### config.mk
export PLATFORM = asap7
export DESIGN_NAME = icache_direct
export DESIGN_NICKNAME = d
export VERILOG_FILES = /design/src/rtl/icache_pkg.sv /design/src/rtl/icache_array.sv /design/src/rtl/icache_direct.sv
export SDC_FILE = /design/constraint.sdc
export NUM_CORES = 1
export LEC_CHECK = 0
export BUFFER_PORTS_ARGS = -buffer_cell BUFx2_ASAP7_75t_R
export CORE_ASPECT_RATIO = 0.5
export CORE_MARGIN = 1.5
export CORE_UTILIZATION = 40
export CORNER = TC
export DETAILED_ROUTE_END_ITERATION = 10
export GPL_TIMING_DRIVEN = 1
export SYNTH_ARGS = -nofsm -noshare
export SYNTH_HDL_FRONTEND = slang
export SYNTH_SLANG_ARGS = --single-unit
### constraint.sdc
# times in ps, capacitances in fF
create_clock -name clk -period 450 [get_ports clk]
set_input_delay 0 -clock clk [delete_from_list [all_inputs] [get_ports clk]]
set_output_delay 0 -clock clk [all_outputs]
set_load 0.5 [all_outputs]
### src/rtl/icache_pkg.sv
// Shared definitions for the direct-mapped instruction cache: FSM encoding,
// line geometry and helpers that derive index/tag widths from the cache parameters.
package icache_pkg;

    localparam int LINE_WORDS = 4;
    localparam int OFFSET_W   = 2;

    localparam logic [1:0] ST_IDLE = 2'd0;
    localparam logic [1:0] ST_REQ  = 2'd1;
    localparam logic [1:0] ST_FILL = 2'd2;

    function automatic int index_width(input int num_lines);
        return $clog2(num_lines);
    endfunction

    function automatic int tag_width(input int word_size, input int num_lines);
        return word_size - OFFSET_W - $clog2(num_lines);
    endfunction

endpackage

### src/rtl/icache_array.sv
// Data, tag and valid storage for icache_direct: one combinational read port,
// one word-write port, one tag/valid-write port, single-line invalidate and clear-all.
module icache_array
    import icache_pkg::*;
#(
    parameter int WORD_SIZE = 16,
    parameter int NUM_LINES = 8,
    parameter int INDEX_W   = 3,
    parameter int TAG_W     = 11
) (
    input  logic                 clk_i,
    input  logic                 rst_i,
    input  logic                 clear_all_i,
    input  logic [INDEX_W-1:0]   rd_index_i,
    input  logic [OFFSET_W-1:0]  rd_offset_i,
    output logic [WORD_SIZE-1:0] rd_data_o,
    output logic [TAG_W-1:0]     rd_tag_o,
    output logic                 rd_valid_o,
    input  logic                 wr_en_i,
    input  logic [INDEX_W-1:0]   wr_index_i,
    input  logic [OFFSET_W-1:0]  wr_offset_i,
    input  logic [WORD_SIZE-1:0] wr_data_i,
    input  logic                 tv_en_i,
    input  logic [INDEX_W-1:0]   tv_index_i,
    input  logic [TAG_W-1:0]     tv_tag_i,
    input  logic                 tv_valid_i,
    input  logic                 inv_en_i,
    input  logic [INDEX_W-1:0]   inv_index_i
);

    logic [WORD_SIZE-1:0] data_q [NUM_LINES*LINE_WORDS];
    logic [TAG_W-1:0]     tag_q  [NUM_LINES];
    logic [NUM_LINES-1:0] valid_q;
    logic [NUM_LINES-1:0] valid_d;

    assign rd_data_o  = data_q[{rd_index_i, rd_offset_i}];
    assign rd_tag_o   = tag_q[rd_index_i];
    assign rd_valid_o = valid_q[rd_index_i];

    // Data and tags carry no reset; only the valid bits qualify them.
    always_ff @(posedge clk_i) begin
        if (wr_en_i) begin
            data_q[{wr_index_i, wr_offset_i}] <= wr_data_i;
        end
        if (tv_en_i) begin
            tag_q[tv_index_i] <= tv_tag_i;
        end
    end

    always_comb begin
        valid_d = valid_q;
        if (inv_en_i) begin
            valid_d[inv_index_i] = 1'b0;
        end
        if (tv_en_i) begin
            valid_d[tv_index_i] = tv_valid_i;
        end
        if (clear_all_i) begin
            valid_d = '0;
        end
    end

    always_ff @(posedge clk_i or posedge rst_i) begin
        if (rst_i) begin
            valid_q <= '0;
        end else begin
            valid_q <= valid_d;
        end
    end

endmodule

### src/rtl/icache_direct.sv
// Direct-mapped read-only instruction cache with 4-word line refill over a valid/ack
// memory handshake. Define ICACHE_STATS_EN to add saturating hit/miss counters.
module icache_direct
    import icache_pkg::*;
#(
    parameter int WORD_SIZE = 16,
    parameter int NUM_LINES = 8
) (
    input  logic                 clk,
    input  logic                 reset_n,
    input  logic                 flush,
    input  logic                 i_readM,
    input  logic                 i_writeM,
    input  logic [WORD_SIZE-1:0] i_address,
    output logic [WORD_SIZE-1:0] i_data,
    output logic                 i_ready,
    output logic                 m_readM,
    output logic [WORD_SIZE-1:0] m_address,
    input  logic [WORD_SIZE-1:0] m_data,
    input  logic                 m_ack
`ifdef ICACHE_STATS_EN
    ,
    output logic [WORD_SIZE-1:0] hit_count,
    output logic [WORD_SIZE-1:0] miss_count
`endif
);

    localparam int INDEX_W = index_width(NUM_LINES);
    localparam int TAG_W   = tag_width(WORD_SIZE, NUM_LINES);

    logic [OFFSET_W-1:0]  req_offset;
    logic [INDEX_W-1:0]   req_index;
    logic [TAG_W-1:0]     req_tag;

    logic [WORD_SIZE-1:0] rd_data;
    logic [TAG_W-1:0]     rd_tag;
    logic                 rd_valid;
    logic                 lookup_hit;
    logic                 idle;

    logic [1:0]           state_q,      state_d;
    logic [TAG_W-1:0]     miss_tag_q,   miss_tag_d;
    logic [INDEX_W-1:0]   miss_index_q, miss_index_d;
    logic [OFFSET_W-1:0]  word_q,       word_d;
    logic                 poison_q,     poison_d;
    logic [WORD_SIZE-1:0] data_q;

    logic                 wr_en;
    logic                 tv_en;
    logic                 tv_valid;
    logic                 inv_en;

    assign req_offset = i_address[OFFSET_W-1:0];
    assign req_index  = i_address[OFFSET_W +: INDEX_W];
    assign req_tag    = i_address[WORD_SIZE-1 -: TAG_W];

    assign lookup_hit = rd_valid && (rd_tag == req_tag);
    assign idle       = (state_q == ST_IDLE);

    // Hits are served straight from the array; otherwise i_data holds its last value.
    assign i_ready   = idle && i_readM && lookup_hit;
    assign i_data    = i_ready ? rd_data : data_q;
    assign m_readM   = (state_q == ST_REQ);
    assign m_address = {miss_tag_q, miss_index_q, word_q};

    always_comb begin
        state_d      = state_q;
        miss_tag_d   = miss_tag_q;
        miss_index_d = miss_index_q;
        word_d       = word_q;
        poison_d     = poison_q;
        wr_en        = 1'b0;
        tv_en        = 1'b0;
        tv_valid     = 1'b0;
        inv_en       = 1'b0;
        case (state_q)
            ST_IDLE: begin
                poison_d = 1'b0;
                if (i_readM && !lookup_hit) begin
                    state_d      = ST_REQ;
                    miss_tag_d   = req_tag;
                    miss_index_d = req_index;
                    word_d       = '0;
                end else if (i_writeM && !i_readM && lookup_hit) begin
                    inv_en = 1'b1;
                end
            end
            ST_REQ: begin
                if (flush) begin
                    poison_d = 1'b1;
                end
                if (m_ack) begin
                    wr_en  = 1'b1;
                    word_d = word_q + 1'b1;
                    if (word_q == 2'd3) begin
                        state_d = ST_FILL;
                    end
                end
            end
            ST_FILL: begin
                // A flush seen anywhere in this refill leaves the line invalid.
                tv_en    = 1'b1;
                tv_valid = !(poison_q || flush);
                state_d  = ST_IDLE;
            end
            default: state_d = ST_IDLE;
        endcase
    end

    always_ff @(posedge clk or posedge reset_n) begin
        if (reset_n) begin
            state_q      <= ST_IDLE;
            miss_tag_q   <= '0;
            miss_index_q <= '0;
            word_q       <= '0;
            poison_q     <= 1'b0;
            data_q       <= '0;
        end else begin
            state_q      <= state_d;
            miss_tag_q   <= miss_tag_d;
            miss_index_q <= miss_index_d;
            word_q       <= word_d;
            poison_q     <= poison_d;
            data_q       <= i_data;
        end
    end

    icache_array #(
        .WORD_SIZE (WORD_SIZE),
        .NUM_LINES (NUM_LINES),
        .INDEX_W   (INDEX_W),
        .TAG_W     (TAG_W)
    ) u_array (
        .clk_i       (clk),
        .rst_i       (reset_n),
        .clear_all_i (flush),
        .rd_index_i  (req_index),
        .rd_offset_i (req_offset),
        .rd_data_o   (rd_data),
        .rd_tag_o    (rd_tag),
        .rd_valid_o  (rd_valid),
        .wr_en_i     (wr_en),
        .wr_index_i  (miss_index_q),
        .wr_offset_i (word_q),
        .wr_data_i   (m_data),
        .tv_en_i     (tv_en),
        .tv_index_i  (miss_index_q),
        .tv_tag_i    (miss_tag_q),
        .tv_valid_i  (tv_valid),
        .inv_en_i    (inv_en),
        .inv_index_i (req_index)
    );

`ifdef ICACHE_STATS_EN
    logic [WORD_SIZE-1:0] hit_q,  hit_d;
    logic [WORD_SIZE-1:0] miss_q, miss_d;

    always_comb begin
        hit_d  = hit_q;
        miss_d = miss_q;
        if (i_readM && i_ready && (hit_q != {WORD_SIZE{1'b1}})) begin
            hit_d = hit_q + 1'b1;
        end
        if (idle && i_readM && !lookup_hit && (miss_q != {WORD_SIZE{1'b1}})) begin
            miss_d = miss_q + 1'b1;
        end
    end

    always_ff @(posedge clk or posedge reset_n) begin
        if (reset_n) begin
            hit_q  <= '0;
            miss_q <= '0;
        end else begin
            hit_q  <= hit_d;
            miss_q <= miss_d;
        end
    end

    assign hit_count  = hit_q;
    assign miss_count = miss_q;
`endif

endmodule

# Yosys cells after proc, flatten, opt, wreduce, memory -nomap -nowiden
# Memory sizes are Yosys's and may differ from the RTL's.
# Index checks and enable logic that the tools add are counted.
[totals]
n_memories = 2
ff_bits = 43
out_inout_bits = 34
inputBits = 38
wordCells = 73
ramBits = 600
[op_classes]
bitwise = 2
add_sub_neg = 1
n_reduce_logical = 18
n_eq_ne = 8
muxes = 31
order_cmp = 4
[mem_list]
columns = ["name", "words", "width", "read_ports", "rd_clocked_by_memory_dff", "write_ports", "line_no", "text"]
rows = [
  ["u_array.data_q", 32, 16, 1, 0, 1, "icache_array.sv:31", "logic [WORD_SIZE-1:0] data_q [NUM_LINES*LINE_WORDS];"],
  ["u_array.tag_q", 8, 11, 1, 0, 1, "icache_array.sv:32", "logic [TAG_W-1:0] tag_q [NUM_LINES];"],
]
[op_table]
columns = ["cell", "n"]
rows = [
  ["8-bit 2-to-1 mux", 3],
  ["16-bit 2-to-1 mux", 1],
  ["1-bit 2-to-1 mux", 15],
  ["11-bit == test", 1],
  ["2-bit 2-to-1 mux", 5],
  ["8-bit bitwise AND", 1],
  ["8-bit bitwise mux", 1],
  ["1-bit logical AND", 8],
  ["3-bit by 4-bit less-than comparator with 1-bit output, second input constant", 2],
  ["8-bit inverter", 1],
  ["2-bit one-hot mux with 2 select lines", 2],
  ["1-bit demux with 3-bit select", 2],
  ["3-bit by 1-bit >= comparator with 1-bit output, second input constant", 2],
  ["2-bit by 1-bit inequality test with 1-bit output, second input constant", 3],
  ["3-bit AND reduction", 2],
  ["2-bit == test, second input constant", 2],
  ["2-bit AND reduction", 2],
  ["1-bit binary-select mux with 3-bit select", 1],
  ["1-bit zero test", 3],
  ["2-bit by 1-bit adder with 2-bit output, second input constant", 1],
  ["2-bit by 1-bit == test with 1-bit output, second input constant", 1],
  ["2-bit zero test", 1],
  ["2-bit inequality test, second input constant", 1],
  ["1-bit one-hot mux with 2 select lines", 1],
  ["other kinds (2)", 2],
]

# Longest topological paths before layout
# Gate-level depths: netlist of the first run.
[logic_depth]
depth_word = 11
ltp_mapped = 13
depth_no_buf = 8

# Modules after synthesis
# Synthesis of the first run repeated with hierarchy kept, for this count alone.
[unflattened]
hier_cells = 3433
hier_area_um2 = 436.554
[by_module_without_submodules]
columns = ["mod", "seq_area_each_um2", "instances", "area_per_inst_um2", "cells_each"]
rows = [
  ["icache_array", 177.993, 1, 410.602, 3258],
  ["icache_direct", 13.268, 1, 25.952, 175],
]

# Worst setup path before layout of the first run
# Ideal clock, no wire load.
[synth_timing]
kind = "register -> register"
from = "memory u_array.tag_q[7][2]"
to = "register u_array.valid_q[0]"
path_slack_ps = 88.0
arrival_ps = 353.7
setup_ps = 8.4
n_path_buf = 2
path_stages_with_launch = 11
path_cell_list = "DFFHQNx1 > NAND2x1 > OA211x2 > AO21x1 > OR3x1 > AO22x1 > OR5x1 > BUFx6f > OR5x1 > BUFx3 > AO21x2"
[synth_between]
elab_chain_len = 11
word_cells_on_any_way = 13
[synth_rtl]
columns = ["element", "line_no", "text"]
rows = [
  ["from (decl)", "icache_array.sv:32", ""],
  ["memory 8 x 11 bit *", "n/a", ""],
  ["11-bit == test *", "icache_direct.sv:57", "assign lookup_hit = rd_valid && (rd_tag == req_tag);"],
  ["1-bit logical AND *", "icache_direct.sv:57", ""],
  ["1-bit logical AND or 1-bit zero test (tied branches)", "icache_direct.sv:84, icache_direct.sv:79", ""],
  ["1-bit 2-to-1 mux or 1-bit logical AND (tied branches)", "icache_direct.sv:84, icache_direct.sv:79", ""],
  ["1-bit 2-to-1 mux *", "icache_direct.sv:79", "if (i_readM && !lookup_hit) begin"],
  ["1-bit 2-to-1 mux *", "icache_direct.sv:76", "case (state_q)"],
  ["8-bit 2-to-1 mux *", "icache_array.sv:52", "if (inv_en_i) begin"],
  ["8-bit bitwise mux", "icache_array.sv:56", "valid_d[tv_index_i] = tv_valid_i;"],
  ["8-bit 2-to-1 mux *", "icache_array.sv:55", "if (tv_en_i) begin"],
  ["8-bit 2-to-1 mux *", "icache_array.sv:58", "if (clear_all_i) begin"],
  ["named net u_array.valid_d[0]", "icache_array.sv:34", "logic [NUM_LINES-1:0] valid_d;"],
  ["to (signal assigned)", "icache_array.sv:67", "valid_q <= valid_d;"],
  ["to (decl)", "icache_array.sv:33", "logic [NUM_LINES-1:0] valid_q;"],
]
# Mark *: on every way through the listed nets, which the timed path passes. The rest lies on a longest branch.
# A chain may end at the register's enable or synchronous reset.

# Worst setup path in the final report of the first run
[layout_timing]
from = "memory u_array.tag_q[7][4]"
to = "output i_data[4]"
[layout_between]
elab_chain_len = 5
[layout_rtl]
columns = ["element", "line_no", "text"]
rows = [
  ["memory 8 x 11 bit", "n/a", ""],
  ["11-bit == test", "icache_direct.sv:57", ""],
  ["1-bit logical AND", "icache_direct.sv:57", ""],
  ["1-bit logical AND", "icache_direct.sv:61", "assign i_ready = idle && i_readM && lookup_hit;"],
  ["16-bit 2-to-1 mux", "icache_direct.sv:62", "assign i_data = i_ready ? rd_data : data_q;"],
  ["to (decl)", "icache_direct.sv:15", "output logic [WORD_SIZE-1:0] i_data,"],
]
# No other way between the ends.

==> results of run 1 <==
cell families (layout without fill, tap and decap cells):
kind of cell / after synthesis / after routing
AOI/OAI and AO/OA: 1168 / 1168
xor gates and xnor gates: 6 / 6
other: 1 / 43
buffers and inverters: 651 / 658
DFF: 643 / 643
and+or+nand+nor: 1059 / 1061
metrics by stage:
step	instances	setup WS (ps)
2_1_floorplan	3570	88.0
3_3_place_gp	3649	31.1
3_5_place_dp	3649	25.8
4_1_cts	3790	-6.51
5_1_grt	3795	-8.92
6_report	3795	7.18
cells in the mapped netlist, drive strengths merged (3+ instances only):
library cell / number / share of area
OR4: 28 / 0.0065
AND2: 38 / 0.0076
NOR2: 619 / 0.12
OR2: 5 / 0.0010
OR5: 4 / 0.0011
DFFASRHQN: 43 / 0.037
DFFHQN: 600 / 0.40
OR3: 56 / 0.011
XNOR2: 4 / 0.0015
AOI22: 14 / 0.0047
INV: 355 / 0.036
OA21: 165 / 0.039
AO21: 724 / 0.15
NAND2: 287 / 0.057
AOI21: 3 / 0.00080
OA211: 190 / 0.051
AO221: 15 / 0.0050
AO32: 37 / 0.0099
BUF: 296 / 0.051
AOI211: 4 / 0.0016
OAI21: 14 / 0.0037
AND3: 21 / 0.0042
layer usage:
layer,vias up,GRT usage,wire length (um),share of wire
M2,16700,0.222,4270,0.42
M7,-,0,0,0
M1,11600,-,-,-
M3,1445,0.181,4780,0.47
M6,0,0,0,0
M4,152,0.0163,851,0.084
M5,2,0.0122,181,0.018
where the power goes:
part / total, uW / switching [uW] / internal [uW] / leakage (uW)
Combinational: 2290 / 968 / 1320 / 0.219
Clock: 1490 / 600 / 893 / 0.0293
Sequential: 3630 / 568 / 3060 / 0.141
Total: 7420 / 2140 / 5280 / 0.390
worst max-delay path, cell delays in order, from the launching register on:
cell and delay, ps:
DFFHQNx1 58, NAND2x1 11, OA211x2 37, AO21x1 26, OR3x1 27, AO22x1 27, OR5x2 70, BUFx4f 34
OR3x1 29, OA21x2 19, BUFx2 20
registers in the layout, summed over array words and instances (netlist names):
register	flops
u_array.tag_q	88
word_q	2
state_q	2
miss_index_q	3
data_q	16
miss_tag_q	11
u_array.data_q	512
u_array.valid_q	8
poison_q	1
cell type report:
cell class                 instances  area [um2]
clock buffer                      55        18.0
inverter                         355        15.6
sequential                       643         191
multi-input combinational       2235         209
tie                               43        1.88
timing repair buffer             245        21.6
clock inverter                     3       0.627
tap                              216        6.30
fill                            5207         621
worst min-delay path by stage:
stage / slack [ps] / depth (start not counted) / end
floorplan: 8 / 1 / u_array.data_q[9][12]
global placement: 31 / 3 / miss_tag_q[1]
detailed placement: 32 / 3 / miss_tag_q[1]
CTS: 2 / 3 / u_array.data_q[31][0]
global route: 8 / 5 / word_q[0]
finish: 8 / 3 / u_array.data_q[16][5]
repair_timing:
item,CTS,global route
resized for setup,14,3
hold buffers,73,0
gates cloned,4,0
setup endpoints to repair,17,16
setup buffers,6,5
endpoints found under the hold margin,552,0
pin swaps,8,11
==> summary.txt, run 1 <==
Avg WL per Cell: 2.66 um
r2r setup slk: 32 ps
Hold Vio Cnt, Final: 0
setup TNS: 0 ps
Detailed Routing Iterations Pass 1: 4
via count: 29.9k
CTS buffer count: 35
worst-path fanout max: 9
adder-cell share of the synthesized area: 0
worst r2r path cells: 11
Reg clk slew, reported paths: 17 ps
GPL Wtd Cong: 0.579
combinational family with the most area after synthesis: compound AO/OA/AOI/OAI gates
die width: 49.8 um
HPWL after DPL: 6290 um
period utilization: 0.984
# setup viols final: 0
DRC viols: 0
Tmin final: 443 ps
FFs w/ async S/R, synth: 0.0669
worst vdd ir: 4840 uV
post-route ant nets: 0
worst slew pin tran: 210 ps
crit end category: output pin
Seq/Total Area, Yosys: 0.437
Vias/cell: 7.88
compound-gate portion of the synthesized area: 0.261
FF+latch count, synth: 643
Hold Path Class: in -> reg
RSZ-0062 raised after global routing: true
Design Power: 7420 uW
die area: 1310 um2
WP data required: 450 ps
Final Max Slew Viols: 0
Max clock buf depth: 3
RR Endpoint: miss_tag_q[7]
Synth Cell Area: 437 um2
Core ar.: 1080 um2
clock sink count: 643
CTS tree: built
number of global-route vias before repair: 25.9k
Final #Nets: 3596
Slew HR: 0.344
XOR/XNOR Fraction of Synth Area: 0.00220
leak pwr: 0.390 uW
worst reg2reg startpoint: u_array.tag_q[7][4]
simple-gate share of the synthesized area: 0.213
die height: 26.4 um
Syn Inst Count: 3528
Yosys cell types: 33
diodes inserted: 0
PwrDens: 16000 nW/um2
num ports: 72
num rows: 86
syn_area_per_cell: 0.124 um2
synth warn: 1
cell area after layout: 464 um2
most common cell after layout, fill and taps aside: AO21x1
Starting Density: 0.403
DRT iter0 DRCs: 811
Fin Hold WS: 7.73 ps
Crit. Startpoint: u_array.tag_q[7][4]
Synth-to-Final Area Change: 6.05%
DP Area: 438 um2
WS Path Type: reg -> out
Total GRT Usage: 0.0891
clk_skew: 9.46 ps
startpoint types: register
max_cap viols: 0
clk root buf: BUFx16f
Crit path arrival time: 443 ps
I/O Buffers: 71
WL final: 10100 um
Top FF cell, synth: DFFHQNx1
gr ovfl total: 0
final core utilization: 0.428
highest clock rate: 2260 MHz
status: complete, no violations
Hold Crit Start: m_data[5]
Clk Latency, worst-skew pair: 84 ps
fraction of layout cells with a size suffix above 1: 0.202
H-tree levels: 2
CP Capture Point: i_data[4]
pin count of the biggest net entering global routing: 106
highest-count cells in the layout ignoring fill and taps: AO21x1 (716), NOR2x1 (618), DFFHQNx1 (600), INVx1 (352), NAND2x1 (287)
global-route wire length before repair: 14900 um
No activity file was read; power rests on OpenSTA's default activity.
==> run 2: changes to the inputs <==
==> constraint.sdc (replaced) <==
# times in ps, capacitances in fF
create_clock -name clk -period 400 [get_ports clk]
set_input_delay 0 -clock clk [delete_from_list [all_inputs] [get_ports clk]]
set_output_delay 0 -clock clk [all_outputs]
set_load 0.5 [all_outputs]
==> run 2 against run 1 <==
  * The run now ends with setup timing unresolved
  * Sequential power rose by 12%
  * Register-to-register slack lost 46 ps
  * Flip-flop and latch count unchanged
  * Critical path depth did not move
  * Count of clock-buffer cells in the layout fell by 1
  * Largest power group unchanged
==> summary.txt, run 2 (synthesis gave the netlist of run 1 again) <==
global-route wire length before repair: 15000 um (+0.80%)
Core ar.: 1080 um2 (unchanged)
gr ovfl total: 0 (unchanged)
highest-count cells in the layout ignoring fill and taps: AO21x1 (716), NOR2x1 (618), DFFHQNx1 (600), INVx1 (352), NAND2x1 (287)
most common cell after layout, fill and taps aside: AO21x1
highest clock rate: 2240 MHz
Hold Path Class: in -> reg
worst vdd ir: 5190 uV (+7.3%)
HPWL after DPL: 6450 um (+2.5%)
Pint: 5950 uW (+13%)
RSZ-0062 raised after global routing: true
worst r2r path cells: 10 (-1)
CTS buffer count: 34 (-2.9%)
sequential power share: 0.489 (about the same)
delay-heaviest family, CP: simple AND/OR/NAND/NOR gates
crit-path cells: NAND2x1 -> OA211x2 -> AO21x1 -> AOI211x1 -> XNOR2x2 -> OR5x2 -> BUFx6f -> OR3x1 -> OA21x2 -> BUFx3
fraction of layout cells with a size suffix above 1: 0.214 (+0.0122)
Detailed Routing Iterations Pass 1: 5 (+1)
pin count of the biggest net entering global routing: 49 (-54%)
Design Power: 8350 uW (+13%)
die area: 1310 um2 (unchanged)
I/O Buffers: 71 (unchanged)
leak pwr: 0.402 uW (+3.2%)
max reg flops: 512 (unchanged)
critical path's slowest cell: OR5x2
WL final: 10100 um (about the same)
Starting Density: 0.403 (unchanged)
WS Path Type: reg -> out
num ports: 72 (unchanged)
Reg clk slew, reported paths: 21 ps (+4 ps)
PwrDens: 17800 nW/um2 (+11%)
Comb power frac: 0.311 (+0.002)
Hold Crit Start: m_data[0]
worst slew pin tran: 205 ps (-5.39 ps)
clk_skew: 8.85 ps (-0.614 ps)
diodes inserted: 0 (unchanged)
CTS tree: built
GPL Wtd Cong: 0.579 (about the same)
WP data required: 400 ps (-50 ps)
Slew HR: 0.361 (+0.0169)
setup TNS: -831 ps (-831 ps)
Final WS setup: -46.2 ps (-53.4 ps)
Final Max Slew Viols: 0 (unchanged)
Top Registers: u_array.data_q (512), u_array.tag_q (88), data_q (16)
Clk Latency, worst-skew pair: 87 ps (+3 ps)
clock share of power: 0.201 (about the same)
Final #Nets: 3644 (+1.3%)
cell depth of the worst setup path: 10 (unchanged)
Avg WL per Cell: 2.62 um (-1.3%)
clock sink count: 643 (unchanged)
die width: 49.8 um (unchanged)
period utilization: 1.12
startpoint types: register
Max clock buf depth: 3 (unchanged)
Net Sw Frac: 0.288 (about the same)
post-route ant nets: 0 (unchanged)
Crit path arrival time: 446 ps (+3 ps)
Tmin final: 446 ps
worst reg2reg startpoint: u_array.tag_q[7][6]
max_cap viols: 0 (unchanged)
DRT iter0 DRCs: 779 (-3.9%)
die height: 26.4 um (unchanged)
crit end category: output pin
status: finished with violations
via count: 29.9k (+0.11%)
Worst Path Buf+Inv: 2 (unchanged)
Synth-to-Final Area Change: 7.46%
Vias/cell: 7.78 (-1.3%)
Hold Path Depth: 3 (unchanged)
Most flops, register: u_array.data_q
r2r setup slk: -14 ps (-46 ps)
Hold Vio Cnt, Final: 0 (unchanged)
slowest stage delay, CP: 72 ps (+2 ps)
num rows: 86 (unchanged)
failing checks: setup timing
Crit. Startpoint: u_array.tag_q[7][6]
switching pwr: 2400 uW (+13%)
fill count: 5194 (-0.25%)
clk root buf: BUFx16f
H-tree levels: 2 (unchanged)
# setup viols final: 25 (+25)
DRC viols: 0 (unchanged)
worst-path fanout max: 5 (-4)
number of global-route vias before repair: 26.1k (+0.79%)
Total GRT Usage: 0.0894 (+0.000283)
## run 2: changes by cell type in the layout (fill, tap and decap cells not counted), sizes merged
| cell | delta |
|---|---|
| BUF | +48 |
| INV | +6 |
| CKINVDC | -1 |
## run 2: worst register-to-register path, stage by stage, from the launching register on
cell	delay (ps)
DFFHQNx1	60
NAND2x1	11
OA211x2	38
AO21x1	24
AOI211x1	17
XNOR2x2	37
OR5x2	72
BUFx3	32
BUFx6f	18
OR5x2	65
AO21x2	33
## run 2: power by group through the flow
stage | logic, uW | clock network (uW) | registers [uW]
6_report | 2590 | 1680 | 4080
5_1_grt | 2740 | 1740 | 4130
4_1_cts | 2580 | 1690 | 4090
3_5_place_dp | 2540 | 0 | 4160
3_3_place_gp | 2520 | 0 | 4160
2_1_floorplan | 2290 | 0 | 4100
## run 2: area by class of cell
cell class,count,area [um2],area share
flip-flops and latches,643,191,0.407
well taps,216,6.30,0.0134
tie cells,43,1.88,0.00400
inverters,355,15.6,0.0332
repair buffers,294,27.6,0.0588
clock inverters,8,0.612,0.00130
clock buffers,54,18.0,0.0383
multi-input cells,2235,209,0.444
## run 2: path summary, 6_finish.rpt
kind	end
hold reg to reg	miss_tag_q[2]
min in group asynchronous	data_q[0]
hold / removal	u_array.data_q[31][0]
setup reg to reg	u_array.valid_q[2]
setup / recovery	i_data[0]
max in group asynchronous	miss_index_q[0]
## run 2: stage by stage
step / hold WS (ps) / worst slack, ps / area (um2) / util / std cells
floorplan: 8.20 / 38.0 / 439 / - / 3570
global placement: 31.3 / 1.41 / 442 / 0.408 / 3680
detailed placement: 31.6 / 0.189 / 442 / 0.408 / 3680
CTS: 2.17 / -51.8 / 469 / 0.432 / 3838
global route: 5.48 / -59.8 / 470 / 0.433 / 3848
finish: 3.56 / -46.2 / 470 / 0.433 / 3848
## run 2: per-layer routing
metal,vias to the layer above,track usage,wire length (um)
M7,-,0,0
M6,0,0,0
M5,0,0.0132,190
M4,153,0.0132,704
M3,1319,0.181,4780
M2,16700,0.225,4420
M1,11700,-,-
## run 2: timing repair
action                                 CTS  global route
endpoints found under the hold margin  570             0
cloned                                   5             0
setup endpoints to repair               17            40
setup buffers                           12            10
hold buffers                            79             0
pin swaps                               20            16
gates resized for setup                 32             7
==> run 3: changes to the inputs <==
--- a/config.mk
+++ b/config.mk
@@ -11,7 +11,7 @@
 export CORE_UTILIZATION = 40
 export CORNER = TC
 export DETAILED_ROUTE_END_ITERATION = 10
-export GPL_TIMING_DRIVEN = 1
+export GPL_TIMING_DRIVEN = 0
 export SYNTH_ARGS = -nofsm -noshare
 export SYNTH_HDL_FRONTEND = slang
 export SYNTH_SLANG_ARGS = --single-unit
==> run 3 against run 2 <==
  * The run still ends with setup timing unresolved
  * Core utilization is 1.0 points higher
  * Non-clock buffer count rose by 230
  * Sequential share of layout area decreased by 0.92 points
  * Register-to-register slack lost 8 ps
  * Combinational power is 6% higher
  * Sequential power about the same
  * Fmax decreased by 4.2%
  * Via count rose by 11%
  * Global-route usage grew 2.8 points
  * Critical path type unchanged
==> summary.txt, run 3 (synthesis gave the netlist of run 1 again) <==
status: finished with violations
failing checks: setup timing
crit end category: output pin
HPWL after DPL: 9710 um (+51%)
startpoint types: register
num rows: 86 (unchanged)
gr ovfl total: 0 (unchanged)
period utilization: 1.16 (+0.0490)
clock sink count: 643 (unchanged)
I/O Buffers: 67 (-5.6%)
Reg clk slew, reported paths: 21 ps (about the same)
Synth-to-Final Area Change: 9.95%
highest clock rate: 2150 MHz (-4.2%)
GPL Wtd Cong: 0.624 (+7.8%)
clk_skew: 11.9 ps (+3.08 ps)
switching pwr: 2570 uW (+6.8%)
PwrDens: 17500 nW/um2 (-1.4%)
cell area after layout: 481 um2 (+2.3%)
leak pwr: 0.408 uW (+1.3%)
worst vdd ir: 5240 uV (+1.0%)
# setup viols final: 37 (+48%)
CTS buffer count: 31 (-8.8%)
DP Area: 451 um2 (+1.9%)
highest-count cells in the layout ignoring fill and taps: AO21x1 (712), NOR2x1 (618), DFFHQNx1 (600), BUFx2 (469), INVx1 (352)
num ports: 72 (unchanged)
max reg flops: 512 (unchanged)
Pint: 5860 uW (-1.5%)
M3 Wirelength: 6200 um (+30%)
DRT iter0 DRCs: 822 (+5.5%)
clock share of power: 0.188 (-0.013)
CTS tree: built
Max clock buf depth: 3 (unchanged)
die width: 49.8 um (unchanged)
pin count of the biggest net entering global routing: 28 (-43%)
Tmin final: 466 ps (+19.6 ps)
max_cap viols: 0 (unchanged)
WL final: 13400 um (+33%)
Vias/cell: 8.18 (+5.2%)
most common cell after layout, fill and taps aside: AO21x1
clk root buf: BUFx16f
pre-CTS WS: -40.2 ps (-40.4 ps)
Detailed Routing Iterations Pass 1: 4 (-1)
via count: 33.3k (+11%)
number of global-route vias before repair: 28.2k (+8.0%)
Most flops, register: u_array.data_q
DRC viols: 0 (unchanged)
Crit path arrival time: 466 ps (+20 ps)
die height: 26.4 um (unchanged)
WS Path Type: reg -> out
post-route ant nets: 0 (unchanged)
Slew HR: 0.567 (+0.206)
WL M2: 5220 um (+18%)
Total GRT Usage: 0.117 (+0.0280)
M4 WL post-DR: 1680 um (+140%)
H-tree levels: 1 (-1)
worst slew pin tran: 139 ps (-66.0 ps)
Avg WL per Cell: 3.29 um (+26%)
global-route wire length before repair: 18600 um (+24%)
Final Max Slew Viols: 0 (unchanged)
Comb power frac: 0.327 (+0.016)
Core ar.: 1080 um2 (unchanged)
sequential power share: 0.485 (-0.004)
Hold Path Class: in -> reg
final core utilization: 0.443 (+0.0100)
Final WS setup: -65.8 ps (-19.6 ps)
Starting Density: 0.403 (unchanged)
Net Sw Frac: 0.305 (+0.0168)
RSZ-0062 raised after global routing: true
Final #Nets: 3869 (+6.2%)
diodes inserted: 0 (unchanged)
setup TNS: -1317 ps (-486 ps)
Top Registers: u_array.data_q (512), u_array.tag_q (88), data_q (16)
die area: 1310 um2 (unchanged)
Clk Latency, worst-skew pair: 93 ps (+6 ps)
WP data required: 400 ps (about the same)
Hold Vio Cnt, Final: 0 (unchanged)
Fin Hold WS: 10.0 ps (+6.48 ps)
worst-path fanout max: 10 (+5)
fraction of layout cells with a size suffix above 1: 0.260 (+0.0457)
==> run 3: cell types whose count changed in the layout (fill, tap and decap cells not counted), moves of 3 or more <==
| cell | previous run | this run |
|---|---|---|
| AO21x1 | 716 | 712 |
| AO21x2 | 8 | 12 |
| BUFx2 | 135 | 469 |
| BUFx3 | 100 | 40 |
| BUFx6f | 62 | 13 |
| BUFx8 | 4 | 0 |
| OR5x1 | 1 | 4 |
| OR5x2 | 3 | 0 |
==> run 3: stage by stage <==
stage	std cells	total power [uW]
after detailed placement	3854	6820
after CTS	4062	8390
after global routing	4071	8640
after global placement	3853	6800
final	4071	8420
after floorplan	3570	6390
==> run 3: final cells by class <==
cell class	count	area [um2]
clock inverter	13	1.37
fill	5504	604
sequential	643	191
inverter	355	15.6
timing repair buffer	228	17.8
buffer	296	22.7
tap	216	6.30
tie	43	1.88
multi-input combinational	2233	208
clock buffer	44	15.7
==> run 3: critical path, stage by stage (launching register included) <==
cell      delay [ps]
DFFHQNx1          58
NAND2x1           10
OA211x2           38
AO21x2            30
AOI211x1          20
XNOR2x2           40
OR5x1             51
BUFx6f            25
BUFx4f            25
OR3x1             33
OA21x2            21
BUFx3             18
==> run 3: layer usage <==
layer / vias up / global-route usage / part of all wire
M2: 18600 / 0.281 / 0.39
M3: 2309 / 0.232 / 0.46
M1: 12100 / - / -
M6: 2 / 0 / 0.0021
M4: 205 / 0.0440 / 0.13
M7: - / 0 / 0
M5: 16 / 0.0148 / 0.020
==> run 3: worst paths after layout <==
check                      depth (start not counted)                    to  slack [ps]                 start
setup / recovery                                  11            i_data[10]         -66   u_array.tag_q[7][0]
hold / removal                                     5  u_array.data_q[8][1]          10             m_data[1]
setup reg to reg                                  12    u_array.valid_q[3]         -23  u_array.tag_q[7][10]
hold reg to reg                                    1         miss_tag_q[8]          57         miss_tag_q[8]
max in group asynchronous                          8            data_q[12]         325               reset_n
min in group asynchronous                          8       miss_index_q[1]          15               reset_n
==> run 3: power by group through the flow <==
stage	Combinational, uW	Sequential, uW	Clock (uW)
global placement	2640	4160	0
finish	2750	4090	1580
global route	2870	4130	1630
detailed placement	2650	4160	0
floorplan	2290	4100	0
CTS	2720	4090	1580
==> run 3: timing repair <==
item,4_1_cts,5_1_grt
setup endpoints to repair,116,66
hold buffers,139,0
gates cloned,1,1
hold endpoints to repair,573,0
setup buffers,11,8
resized for setup,37,8
pin swaps,5,13
